$ cat config.mk
export PLATFORM = ihp-sg13g2
export DESIGN_NAME = mux2_arb_ctrl_flat
export DESIGN_NICKNAME = d
export VERILOG_FILES = /design/src/rtl/mux2_arb_ctrl_if.sv /design/src/rtl/mux2_arb_ctrl.sv /design/src/flat_wrapper.sv
export SDC_FILE = /design/constraint.sdc
export NUM_CORES = 1
export LEC_CHECK = 0
export ABC_CLOCK_PERIOD_IN_PS = 2300
export BUFFER_PORTS_ARGS = -buffer_cell sg13g2_buf_2
export CAP_MARGIN = 20
export CORE_MARGIN = 20
export CORE_UTILIZATION = 40
export CTS_CLUSTER_DIAMETER = 150
export DETAILED_ROUTE_END_ITERATION = 6
export MAX_ROUTING_LAYER = Metal4
export PLACE_DENSITY = 0.7
export REMOVE_ABC_BUFFERS = 1
export SETUP_SLACK_MARGIN = 0.02
export SLEW_MARGIN = 20
export SYNTH_ARGS = -nofsm -noshare
export SYNTH_HDL_FRONTEND = slang
export SYNTH_SLANG_ARGS = --single-unit
$ cat constraint.sdc
create_clock -name clk -period 2.3 [get_ports clk]
set_input_delay 0.23 -clock clk [delete_from_list [all_inputs] [get_ports clk]]
set_output_delay 0.23 -clock clk [all_outputs]
set_load 0.01 [all_outputs]
$ cat src/rtl/mux2_arb_ctrl_if.sv
// Handshake and data bundle between mux2_arb_ctrl, its two sources, the select mux and the downstream sink.
interface mux2_arb_ctrl_if #(
  parameter int unsigned M     = 4,
  parameter int unsigned CNT_W = 8
);
  logic             A_valid;
  logic             A_ready;
  logic             B_valid;
  logic             B_ready;
  logic             S;
  logic [M:0]       Y;
  logic [M:0]       Q;
  logic             Q_valid;
  logic             Q_ready;
  logic [CNT_W-1:0] cnt_A;
  logic [CNT_W-1:0] cnt_B;

  modport master (
    input  A_valid, B_valid, Y, Q_ready,
    output A_ready, B_ready, S, Q, Q_valid, cnt_A, cnt_B
  );

  modport slave (
    output A_valid, B_valid, Y, Q_ready,
    input  A_ready, B_ready, S, Q, Q_valid, cnt_A, cnt_B
  );
endinterface

$ cat src/rtl/mux2_arb_ctrl.sv
// Round-robin arbiter and select driver for a 2:1 mux, with a one-deep registered output stage and grant counters.
// Optional macro MUX2_ARB_FIXED_PRIO_EN: A always wins ties (B may starve).
module mux2_arb_ctrl #(
  parameter int unsigned M     = 4,
  parameter int unsigned CNT_W = 8
) (
  input logic            clk,
  input logic            rst,
  mux2_arb_ctrl_if.master bus
);
  localparam int unsigned DW = M + 1;

  typedef enum logic {
    EMPTY = 1'b0,
    FULL  = 1'b1
  } state_t;

  state_t           state;
  state_t           state_nxt;
  logic             last_a;
  logic             grant_a;
  logic             grant_b;
  logic             sel;
  logic             space;
  logic             ld;
  logic [DW-1:0]    q;
  logic [CNT_W-1:0] cnt_a;
  logic [CNT_W-1:0] cnt_b;

  // Output stage state register
  always_ff @(posedge clk) begin
    if (rst) state <= EMPTY;
    else     state <= state_nxt;
  end

  // Grant, select, load and next-state decode
  always_comb begin
    state_nxt = state;
    grant_a   = 1'b0;
    grant_b   = 1'b0;
    sel       = last_a;
    space     = 1'b0;
    ld        = 1'b0;

`ifdef MUX2_ARB_FIXED_PRIO_EN
    grant_a = bus.A_valid;
`else
    grant_a = bus.A_valid && (!bus.B_valid || !last_a);
`endif
    grant_b = bus.B_valid && !grant_a;

    // Select follows the grant even while stalled; idles on the last winner
    if (grant_a)      sel = 1'b1;
    else if (grant_b) sel = 1'b0;

    space = (state == EMPTY) || bus.Q_ready;
    ld    = !rst && space && (grant_a || grant_b);

    if (ld)                                  state_nxt = FULL;
    else if (state == FULL && bus.Q_ready)   state_nxt = EMPTY;
  end

  // Captured data, last-grant pointer and saturating counters
  always_ff @(posedge clk) begin
    if (rst) begin
      q      <= '0;
      last_a <= 1'b0;
      cnt_a  <= '0;
      cnt_b  <= '0;
    end else if (ld) begin
      q      <= bus.Y;
      last_a <= grant_a;
      if (grant_a && cnt_a != {CNT_W{1'b1}}) cnt_a <= cnt_a + CNT_W'(1);
      if (grant_b && cnt_b != {CNT_W{1'b1}}) cnt_b <= cnt_b + CNT_W'(1);
    end
  end

  assign bus.S       = sel;
  assign bus.A_ready = ld && grant_a;
  assign bus.B_ready = ld && grant_b;
  assign bus.Q       = q;
  assign bus.Q_valid = (state == FULL);
  assign bus.cnt_A   = cnt_a;
  assign bus.cnt_B   = cnt_b;
endmodule

$ cat src/flat_wrapper.sv
// flat-port wrapper written by rule: the top's interface ports become plain ports
module mux2_arb_ctrl_flat 
#(
  parameter int unsigned M     = 4,
  parameter int unsigned CNT_W = 8
)
  (clk, rst, bus_A_valid, bus_B_valid, bus_Y, bus_Q_ready, bus_A_ready, bus_B_ready, bus_S, bus_Q, bus_Q_valid, bus_cnt_A, bus_cnt_B);
  mux2_arb_ctrl_if #(.M(M), .CNT_W(CNT_W)) bus_i ();
  input logic clk;
  input logic rst;
  input wire logic [$bits(bus_i.A_valid)-1:0] bus_A_valid;
  input wire logic [$bits(bus_i.B_valid)-1:0] bus_B_valid;
  input wire logic [$bits(bus_i.Y)-1:0] bus_Y;
  input wire logic [$bits(bus_i.Q_ready)-1:0] bus_Q_ready;
  output wire logic [$bits(bus_i.A_ready)-1:0] bus_A_ready;
  output wire logic [$bits(bus_i.B_ready)-1:0] bus_B_ready;
  output wire logic [$bits(bus_i.S)-1:0] bus_S;
  output wire logic [$bits(bus_i.Q)-1:0] bus_Q;
  output wire logic [$bits(bus_i.Q_valid)-1:0] bus_Q_valid;
  output wire logic [$bits(bus_i.cnt_A)-1:0] bus_cnt_A;
  output wire logic [$bits(bus_i.cnt_B)-1:0] bus_cnt_B;
  assign bus_i.A_valid = bus_A_valid;
  assign bus_i.B_valid = bus_B_valid;
  assign bus_i.Y = bus_Y;
  assign bus_i.Q_ready = bus_Q_ready;
  assign bus_A_ready = bus_i.A_ready;
  assign bus_B_ready = bus_i.B_ready;
  assign bus_S = bus_i.S;
  assign bus_Q = bus_i.Q;
  assign bus_Q_valid = bus_i.Q_valid;
  assign bus_cnt_A = bus_i.cnt_A;
  assign bus_cnt_B = bus_i.cnt_B;
  mux2_arb_ctrl #(.M(M), .CNT_W(CNT_W)) u_core (.clk(clk), .rst(rst), .bus(bus_i));
endmodule
==> reports/results.ini, run 1 <==
[status]
status = completed

[worst_setup_path]
crit_path_end_kind = primary output
path_max_fanout = 8
critPathLaunchType = input port
worst-setup-path-type = in -> out
cp.required_ps = 2070
cp.arrival_ps = 1010

[detailed_routing]
drt_iter0_drc = 57
drc = 0
vias = 1100
wl_per_cell_microns = 21.52
detail-route-antenna-nets = 0
metal3_length_microns = 1895
firstDrtPassIters = 4
drt-total-wl_microns = 4260
drt-metal2-wl_microns = 2265
dr_wl_metal4_microns = 99
avgViaCountPerCell = 5.556

[pwr]
leakagePower_uw = 0.1533
power.density_nw_per_um2 = 296.8
power_uw = 810.5
vdd_drop_max_uv = 2616

[yosys]
yosys_warnings = 1
ys_types = 26
syn_area_sq_um = 2219
synth_cells = 136
synth_seq_cells = 23
avgSynthCellArea_sq_um = 16.32
ys_seq_area_share_pct = 50.78

[timing]
fmax_ghz = 0.8050
worst_slew_pin_slew_ps = 284.1
tns_ps = 0
slew_viol_final = 0
period_minus_slack_ps = 1242
post-route-period-util_pct = 54.01
holdWs_ps = 194.7
drv_fanout = 0
maxSlewHeadroom_pct = 88.67
rsz0062_at_grt = no
setup_violations = 0
hold_violations = 0
skew_ps = 3.552

[global_route]
grt_max_degree = 9
antenna_found_initial = 0
grt_pass1_wl_microns = 7063
grt-ovfl-total = 0
grtUsageTotal_pct = 6.850
grt_pass1_vias = 1168

[clock_network]
postCtsSetupBuffers = 0
post_cts_resized = 0
clk_pin_slew_ps = 50
cts_buffer_depth = 2
root_buffer = buf_4
numCtsBuffers = 5
cts-htree-levels = 2
ctsHoldBuffers = 0
clk_latency_ps = 190
clock_sinks = 23
cts_tree = done

[finish]
fin_nets = 209
n_antenna_cell = 0
area_growth_pct = 23.06
fillers = 291
finalCoreUtilization_pct = 54.29
layout-drive-gt1-share_pct = 21.21

[hold_path]
hold_class = in -> reg

[placed_design]
place.gp.congestion = 0.6830
io_buffers = 34
hpwl_microns = 3439

[floorplan]
die_x_microns = 114.5
initial_core_util_pct = 44.12
io-pin-count = 35
nWellTaps = 0
die_h_microns = 114.5
num_rows = 18
core_sq_um = 5030
die-area_sq_um = 13110

[flow_run]
drv_cap = 0

worst paths after layout:
kind	from	end	slack, ps	depth (start not counted)
setup / recovery	rst	bus_A_ready	1060	6
hold / removal	bus_Y[1]	u_core.bus.Q[1]	190	3
setup reg to reg	u_core.last_a	u_core.bus.cnt_B[5]	1180	5
hold reg to reg	u_core.bus.Q[1]	u_core.bus.Q[1]	300	2
Yosys cell counts:
cell      instances  area (sq um)
inv_8             1         18.14
inv_1             5         27.22
nand2b_1          1         9.072
tiehi             1         7.258
nand2b_2          1         14.52
buf_1             3         21.77
a21oi_1          12         108.9
dfrbpq_1         23          1127
and3_1            1         12.70
nand4_1           6         65.32
and2_1            4         36.29
or3_1             2         25.40
and4_2            1         16.33
o21ai_1          11         99.79
nand2_1          17         123.4
nor3_1            7         63.50
buf_2             1         9.072
nor2_1            6         43.55
and4_1            4         58.06
buf_8             2         47.17
a221oi_1          1         14.52
mux2_1            3         54.43
nor2b_1           8         72.58
a22oi_1           4         43.39
or2_1             1         9.072
nand3_1          10         90.72
placed cells by master (no fill, tap or decap), drive strengths merged:
| master | Yosys | routed |
|---|---|---|
| inv | 6 | 7 |
| and4 | 5 | 5 |
| nor3 | 7 | 7 |
| nand2b | 2 | 2 |
| and2 | 4 | 4 |
| buf | 6 | 45 |
| or3 | 2 | 2 |
| o21ai | 11 | 11 |
| dfrbpq | 23 | 23 |
| a22oi | 4 | 4 |
| nand2 | 17 | 17 |
| nor2 | 6 | 6 |
| or2 | 1 | 1 |
| a21oi | 12 | 12 |
| nand4 | 6 | 6 |
| nand3 | 10 | 10 |
| a221oi | 1 | 1 |
| nor2b | 8 | 8 |
| tiehi | 1 | 23 |
| and3 | 1 | 1 |
| mux2 | 3 | 3 |
state kept, by name, summed over array words and instances, names as in the netlist:
name,flops
u_core.bus.cnt_A,8
u_core.bus.cnt_B,8
u_core.last_a,1
u_core.bus.Q,5
u_core.bus.Q_valid,1
metrics by stage:
stage	setup slack (ps)	cell area (sq um)	instances
6_report	1058	2731	198
5_1_grt	1003	2731	198
4_1_cts	1054	2731	198
3_5_place_dp	959.4	2653	192
3_3_place_gp	1010	2653	192
2_1_floorplan	1252	2301	152
cell families (layout without fill, tap and decap cells):
| family | count (synthesis) | after routing | share of synthesized area, % |
|---|---|---|---|
| compound gates | 28 | 28 | 12.01 |
| buf+inv | 12 | 52 | 5.560 |
| flops | 23 | 23 | 50.78 |
| mux | 3 | 3 | 2.453 |
| other cells | 1 | 23 | 0.3271 |
| simple gates | 69 | 69 | 28.87 |
layer usage:
metal | track usage [%] | part of all wire (%) | vias to the layer above
Metal1 | - | - | 602
Metal2 | 12.44 | 53 | 479
Metal4 | 0.1121 | 2.3 | 0
Metal5 | - | 0 | -
Metal3 | 7.721 | 44 | 19
report_power, final:
group	internal (uW)	switching, uW	total [uW]
clock	81.4	86.1	168
sequential	563	11.1	574
combinational	29.4	39.4	68.9
total	674	137	811
layout make-up:
type                            instances  area (sq um)  share of cell area (%)
Tie cell                               23         166.9                   6.113
Multi-Input combinational cell        100         961.6                   35.22
Inverter                                6         45.36                   1.661
Clock buffer                            5         72.58                   2.658
Clock inverter                          1         5.443                  0.1993
Timing Repair Buffer                   40         352.0                   12.89
Sequential cell                        23          1127                   41.26
critical path, stage by stage:
cell    delay, ps
buf_2         100
buf_1         150
inv_8          50
and4_1        180
buf_1         180
buf_2         130
Power figures use the tool's default switching activity.
==> run 2, diff against run 1 <==
--- a/config.mk
+++ b/config.mk
@@ -5,7 +5,7 @@
 export SDC_FILE = /design/constraint.sdc
 export NUM_CORES = 1
 export LEC_CHECK = 0
-export ABC_CLOCK_PERIOD_IN_PS = 2300
+export ABC_CLOCK_PERIOD_IN_PS = 1100
 export BUFFER_PORTS_ARGS = -buffer_cell sg13g2_buf_2
 export CAP_MARGIN = 20
 export CORE_MARGIN = 20
@@ -13,7 +13,7 @@
 export CTS_CLUSTER_DIAMETER = 150
 export DETAILED_ROUTE_END_ITERATION = 6
 export MAX_ROUTING_LAYER = Metal4
-export PLACE_DENSITY = 0.7
+export PLACE_DENSITY = 0.73
 export REMOVE_ABC_BUFFERS = 1
 export SETUP_SLACK_MARGIN = 0.02
 export SLEW_MARGIN = 20
==> constraint.sdc (replaced) <==
create_clock -name clk -period 1.1 [get_ports clk]
set_input_delay 0.11 -clock clk [delete_from_list [all_inputs] [get_ports clk]]
set_output_delay 0.11 -clock clk [all_outputs]
set_load 0.01 [all_outputs]
==> run 2 against run 1 <==
Worst hold slack lost 120 ps. Clock power grew 110%. Final area is 1.7% higher. Non-clock buffer count rose by 5. Register-to-register slack worse by 1100 ps. Critical path type is now reg -> out. Highest routed layer unchanged.
==> reports/results.ini, run 2 (synthesis results as in run 1) <==
[timing]
worst_slew_pin_slew_ps = 290.6  ; was 284.1 ps
slew_viol_final = 0  ; unchanged
post-route-period-util_pct = 94.00
maxSlewHeadroom_pct = 88.41  ; was 88.67%
drv_fanout = 0  ; unchanged
tns_ps = 0  ; unchanged
setup_violations = 0  ; unchanged
holdWs_ps = 78.64  ; was 194.7 ps
worst_slack_ps = 65.98  ; was 1058 ps
period_minus_slack_ps = 1034
skew_ps = 3.398  ; was 3.552 ps
rsz0062_at_grt = yes  ; was no
fmax_ghz = 0.9671
hold_violations = 0  ; unchanged

[finish]
n_antenna_cell = 0  ; unchanged
final_cells = 203  ; was 198
area_growth_pct = 25.18  ; was 23.06%
fin_nets = 214  ; was 209
final_common_cell = buf_2  ; unchanged
layout-drive-gt1-share_pct = 22.17  ; was 21.21%
fillers = 293  ; was 291
seq_area_sq_um = 1127  ; unchanged
final_cell_mix = 35 x buf_2, 23 x dfrbpq_1, 23 x tiehi  ; was 34 x buf_2, 23 x dfrbpq_1, 23 x tiehi
multi_input_area_sq_um = 963.4  ; was 961.6 sq um

[placed_design]
place.gp.congestion = 0.6773  ; was 0.6830
place_inst = 193  ; was 192
post-place-ws_ps = 76.11  ; was 959.4 ps
hpwl_microns = 3571  ; was 3439 microns
io_buffers = 34  ; unchanged

[hold_path]
hold_class = in -> reg  ; unchanged
holdPathStages = 3  ; unchanged
hold_start = bus_Y[2]  ; was bus_Y[1]
min_to = u_core.bus.Q[2]  ; was u_core.bus.Q[1]

[global_route]
grtUsageTotal_pct = 7.042  ; was 6.850%
grt_pass1_wl_microns = 7034  ; was 7063 microns
grt_pass1_vias = 1091  ; was 1168
grt_max_degree = 9  ; unchanged
antenna_found_initial = 0  ; unchanged
grt-ovfl-total = 0  ; unchanged

[flow_run]
drv_cap = 0  ; unchanged

[clock_network]
clk_pin_slew_ps = 40  ; was 50 ps
clk_latency_ps = 190  ; about the same
cts_buffer_depth = 2  ; unchanged
cts-htree-levels = 2  ; unchanged
clock_sinks = 23  ; unchanged
numCtsBuffers = 5  ; unchanged
root_buffer = buf_4  ; unchanged
cts_tree = done  ; unchanged

[floorplan]
die_x_microns = 114.5  ; unchanged
die-area_sq_um = 13110  ; unchanged
nWellTaps = 0  ; unchanged
die_h_microns = 114.5  ; unchanged
num_rows = 18  ; unchanged
core_sq_um = 5030  ; unchanged
io-pin-count = 35  ; unchanged
initial_core_util_pct = 44.12  ; unchanged

[worst_setup_path]
max_stage_delay_ps = 220  ; was 180 ps
ff2ff_setup_slack_ps = 70  ; was 1180 ps
r2r_end = u_core.bus.cnt_B[0]  ; was u_core.bus.cnt_B[5]
crit_slowest_cell = and4_2  ; was and4_1
crit_path_end_kind = primary output  ; unchanged
critPathLaunchType = flop  ; was input port
reg2reg_from = u_core.last_a  ; unchanged
reg2reg_depth = 4  ; was 5
cp.arrival_ps = 920  ; was 1010 ps
path_max_fanout = 7  ; was 8
crit_chain = nand2b_1 > and4_2 > buf_4 > buf_2  ; was buf_2 > buf_1 > inv_8 > and4_1 > buf_1 > buf_2
cp.required_ps = 990  ; was 2070 ps
cp_num_buf_inv = 2  ; was 5
worst-setup-path-type = reg -> out  ; was in -> out
cp_top_family = simple AND/OR/NAND/NOR gates  ; was buffers and inverters

[detailed_routing]
vias = 1146  ; was 1100
firstDrtPassIters = 4  ; unchanged
wl_per_cell_microns = 22.79  ; was 21.52 microns
drc = 0  ; unchanged
drt-total-wl_microns = 4626  ; was 4260 microns
detail-route-antenna-nets = 0  ; unchanged
avgViaCountPerCell = 5.645  ; was 5.556
drt_iter0_drc = 59  ; was 57

[pwr]
power.density_nw_per_um2 = 614.6  ; was 296.8 nW/um^2
combPwrFrac_pct = 9.0  ; was 8.5%
leakagePower_uw = 0.1507  ; was 0.1533 uW
power.internal_uw = 1413  ; was 673.8 uW
p_clk_share_pct = 20.6  ; was 20.7%
vdd_drop_max_uv = 6563  ; was 2616 uV
p_sw_share_pct = 17.21  ; was 16.85%
seqPwrFrac_pct = 70.4  ; was 70.8%
switchingPower_uw = 293.9  ; was 136.6 uW

[status]
status = completed  ; unchanged

[run 2: cell count changes in the layout (fill, tap and decap cells not counted), sizes merged]
cell,before,now
buf,45,50
[run 2: cell type report]
class                           instances  area share (%)
Clock buffer                            5           2.613
Clock inverter                          1          0.1960
Inverter                                6           1.633
Multi-Input combinational cell        100           34.68
Sequential cell                        23           40.56
Tie cell                               23           6.009
Timing Repair Buffer                   45           14.30
[run 2: through the flow]
step,util [%],instance area [sq um],power (uW)
floorplan,-,2301,1282
global placement,52.92,2662,1354
detailed placement,52.92,2662,1362
CTS,54.55,2743,1714
global route,55.23,2778,1767
finish,55.23,2778,1707
[run 2: what timing repair did]
action                     4_1_cts  5_1_grt
setup endpoints to repair        2        2
setup buffers                    0        4
hold buffers                     0        0
cloned                           0        0
gates resized for setup          2        1
pin swaps                        0        2
[run 2: worst max path at each step]
| stage | endpoint | start | slack, ps | cells after the start |
|---|---|---|---|---|
| after CTS | bus_B_ready | u_core.last_a | 30 | 4 |
| after global routing | bus_B_ready | u_core.bus.Q_valid | 10 | 4 |
| final | bus_B_ready | u_core.last_a | 70 | 4 |
| after global placement | u_core.bus.cnt_B[6] | bus_Q_ready | 140 | 6 |
| after detailed placement | u_core.bus.cnt_B[0] | bus_Q_ready | 80 | 5 |
| after floorplan | u_core.bus.cnt_B[0] | u_core.last_a | 110 | 4 |
[run 2: worst register-to-register path, stage delays in order, from the launching register on]
cell,delay [ps]
dfrbpq_1,200
nand2b_1,90
and4_2,220
nor2b_1,210
mux2_1,200
[run 2: routing by layer]
layer	routed length [microns]	up-vias	track usage, %	part of all wire [%]
Metal1	-	611	-	-
Metal2	2661	515	13.63	58
Metal3	1905	20	7.381	41
Metal4	59	0	0	1.3
Metal5	0	-	-	0
[run 2: power by group through the flow]
| stage | Combinational (uW) | Clock (uW) | Sequential, uW |
|---|---|---|---|
| after CTS | 148 | 366 | 1200 |
| after detailed placement | 146 | 0 | 1220 |
| after global routing | 169 | 394 | 1200 |
| final | 153 | 352 | 1200 |
| after floorplan | 65.1 | 0 | 1220 |
| after global placement | 140 | 0 | 1210 |
==> run 3, diff against run 2 <==
--- a/config.mk
+++ b/config.mk
@@ -10,6 +10,7 @@
 export CAP_MARGIN = 20
 export CORE_MARGIN = 20
 export CORE_UTILIZATION = 40
+export CTS_BUF_LIST = sg13g2_buf_8 sg13g2_buf_16
 export CTS_CLUSTER_DIAMETER = 150
 export DETAILED_ROUTE_END_ITERATION = 6
 export MAX_ROUTING_LAYER = Metal4
==> run 3 against run 2 <==
Clock skew is 1.3 ps lower. Worst setup slack worse by 5.6 ps. Sequential cell count stayed put. Count of clock-buffer cells in the layout stayed put. Combinational power is 4% lower. Clock power is 55% higher. Critical path type is now reg -> reg.
==> reports/results.ini, run 3 (synthesis results as in run 1) <==
[flow_run]
drv_cap = 0  ; unchanged

[worst_setup_path]
cp_top_family = simple AND/OR/NAND/NOR gates  ; unchanged
crit_start = u_core.last_a  ; unchanged
crit_chain = nand2b_1 > and4_2 > nor2b_1 > mux2_1  ; was nand2b_1 > and4_2 > buf_4 > buf_2
worst-setup-path-type = reg -> reg  ; was reg -> out
reg2reg_from = u_core.last_a  ; unchanged
max_stage_delay_ps = 240  ; was 220 ps
cp.arrival_ps = 1070  ; was 920 ps
path_max_fanout = 6  ; was 7
cp_num_buf_inv = 0  ; was 2
path_depth = 4  ; unchanged
cp.required_ps = 1130  ; was 990 ps
reg2reg_depth = 4  ; unchanged
critPathLaunchType = flop  ; unchanged
crit_path_end_kind = flop  ; was primary output
crit_slowest_cell = and4_2  ; unchanged

[floorplan]
nWellTaps = 0  ; unchanged
core_sq_um = 5030  ; unchanged
die_x_microns = 114.5  ; unchanged
die_h_microns = 114.5  ; unchanged
initial_core_util_pct = 44.12  ; unchanged
num_rows = 18  ; unchanged
io-pin-count = 35  ; unchanged
die-area_sq_um = 13110  ; unchanged

[placed_design]
dpl-instance-area_sq_um = 2662  ; unchanged
hpwl_microns = 3571  ; unchanged
io_buffers = 34  ; unchanged
place.gp.congestion = 0.6773  ; unchanged

[finish]
area_growth_pct = 25.67  ; was 25.18%
finalCoreUtilization_pct = 55.45  ; was 55.23%
final_common_cell = buf_2  ; unchanged
fillers = 284  ; was 293
fin_nets = 210  ; was 214
fin_area_sq_um = 2789  ; was 2778 sq um
final_cell_mix = 36 x buf_2, 23 x dfrbpq_1, 23 x tiehi  ; was 35 x buf_2, 23 x dfrbpq_1, 23 x tiehi
n_antenna_cell = 0  ; unchanged
layout-drive-gt1-share_pct = 22.61  ; was 22.17%

[hold_path]
holdPathStages = 3  ; unchanged
hold_start = bus_Y[2]  ; unchanged
hold_class = in -> reg  ; unchanged

[global_route]
grt_pass1_vias = 1093  ; was 1091
grt_pass1_wl_microns = 6991  ; was 7034 microns
grt-ovfl-total = 0  ; unchanged
grtUsageTotal_pct = 7.030  ; was 7.042%
grt_max_degree = 9  ; unchanged
antenna_found_initial = 0  ; unchanged

[clock_network]
cts_buffer_depth = 2  ; unchanged
clock_sinks = 23  ; unchanged
root_buffer = buf_8  ; was buf_4
postCtsSetupBuffers = 0  ; unchanged
clk_latency_ps = 140  ; was 190 ps
clk_pin_slew_ps = 30  ; was 40 ps
cts_tree = done  ; unchanged
cts-htree-levels = 2  ; unchanged
numCtsBuffers = 5  ; unchanged

[timing]
setup_violations = 0  ; unchanged
drv_fanout = 0  ; unchanged
rsz0062_at_grt = no  ; was yes
fmax_ghz = 0.9619  ; was 0.9671 GHz
tns_ps = 0  ; unchanged
period_minus_slack_ps = 1040  ; was 1034 ps
post-route-period-util_pct = 94.51  ; was 94.00%
hold_violations = 0  ; unchanged
slew_viol_final = 0  ; unchanged
worst_slew_pin_slew_ps = 288.4  ; was 290.6 ps
maxSlewHeadroom_pct = 88.50  ; was 88.41%
skew_ps = 2.067  ; was 3.398 ps

[detailed_routing]
drt-total-wl_microns = 4477  ; was 4626 microns
avgViaCountPerCell = 5.598  ; was 5.645
drc = 0  ; unchanged
detail-route-antenna-nets = 0  ; unchanged
wl_per_cell_microns = 22.50  ; was 22.79 microns
firstDrtPassIters = 4  ; unchanged
vias = 1114  ; was 1146
drt_iter0_drc = 47  ; was 59

[pwr]
power.density_nw_per_um2 = 680.7  ; was 614.6 nW/um^2
vdd_drop_max_uv = 5460  ; was 6563 uV
leakagePower_uw = 0.1531  ; was 0.1507 uW

[status]
status = completed  ; unchanged

[run 3: timing repair]
item,in CTS,in global routing
endpoints found under the setup margin,0,4
hold buffers,0,0
resized for setup,0,2
[run 3: worst paths after layout]
kind / end / slack [ps]
setup / recovery: u_core.bus.cnt_B[0] / 60
hold / removal: u_core.bus.Q[2] / 130
setup reg to reg: u_core.bus.cnt_B[0] / 60
hold reg to reg: u_core.bus.Q[2] / 290
[run 3: routing by layer]
layer	track usage, %	part of all wire, %	vias up	wire length [microns]
Metal2	13.04	56	485	2514
Metal5	-	0	-	0
Metal3	7.805	42	21	1876
Metal4	0	1.9	0	86
Metal1	-	-	608	-
[run 3: worst register-to-register path, stage by stage (launching register included)]
cell	delay, ps
dfrbpq_1	190
nand2b_1	90
and4_2	240
nor2b_1	210
mux2_1	200
[run 3: final cells by class]
type | count | area (sq um) | share of cell area, %
tie cells | 23 | 166.9 | 5.986
clock inverters | 1 | 5.443 | 0.1952
clock buffers | 5 | 117.9 | 4.229
flip-flops and latches | 23 | 1127 | 40.40
inverters | 6 | 45.36 | 1.627
repair buffers | 41 | 362.9 | 13.01
multi-input cells | 100 | 963.4 | 34.55
[run 3: report_power, final]
| part | total [uW] | internal [uW] | switching (uW) |
|---|---|---|---|
| combinational | 147 | 62.7 | 84.7 |
| sequential | 1210 | 1180 | 24.8 |
| clock | 544 | 338 | 207 |
[run 3: through the flow]
step,setup slack [ps],total power (uW),instances,hold WS [ps]
global placement,137.6,1354,193,270.2
floorplan,114.0,1282,152,162.7
global route,38.41,1969,199,123.2
detailed placement,76.11,1362,193,275.9
CTS,43.24,1916,199,124.2
finish,60.41,1898,199,130.3
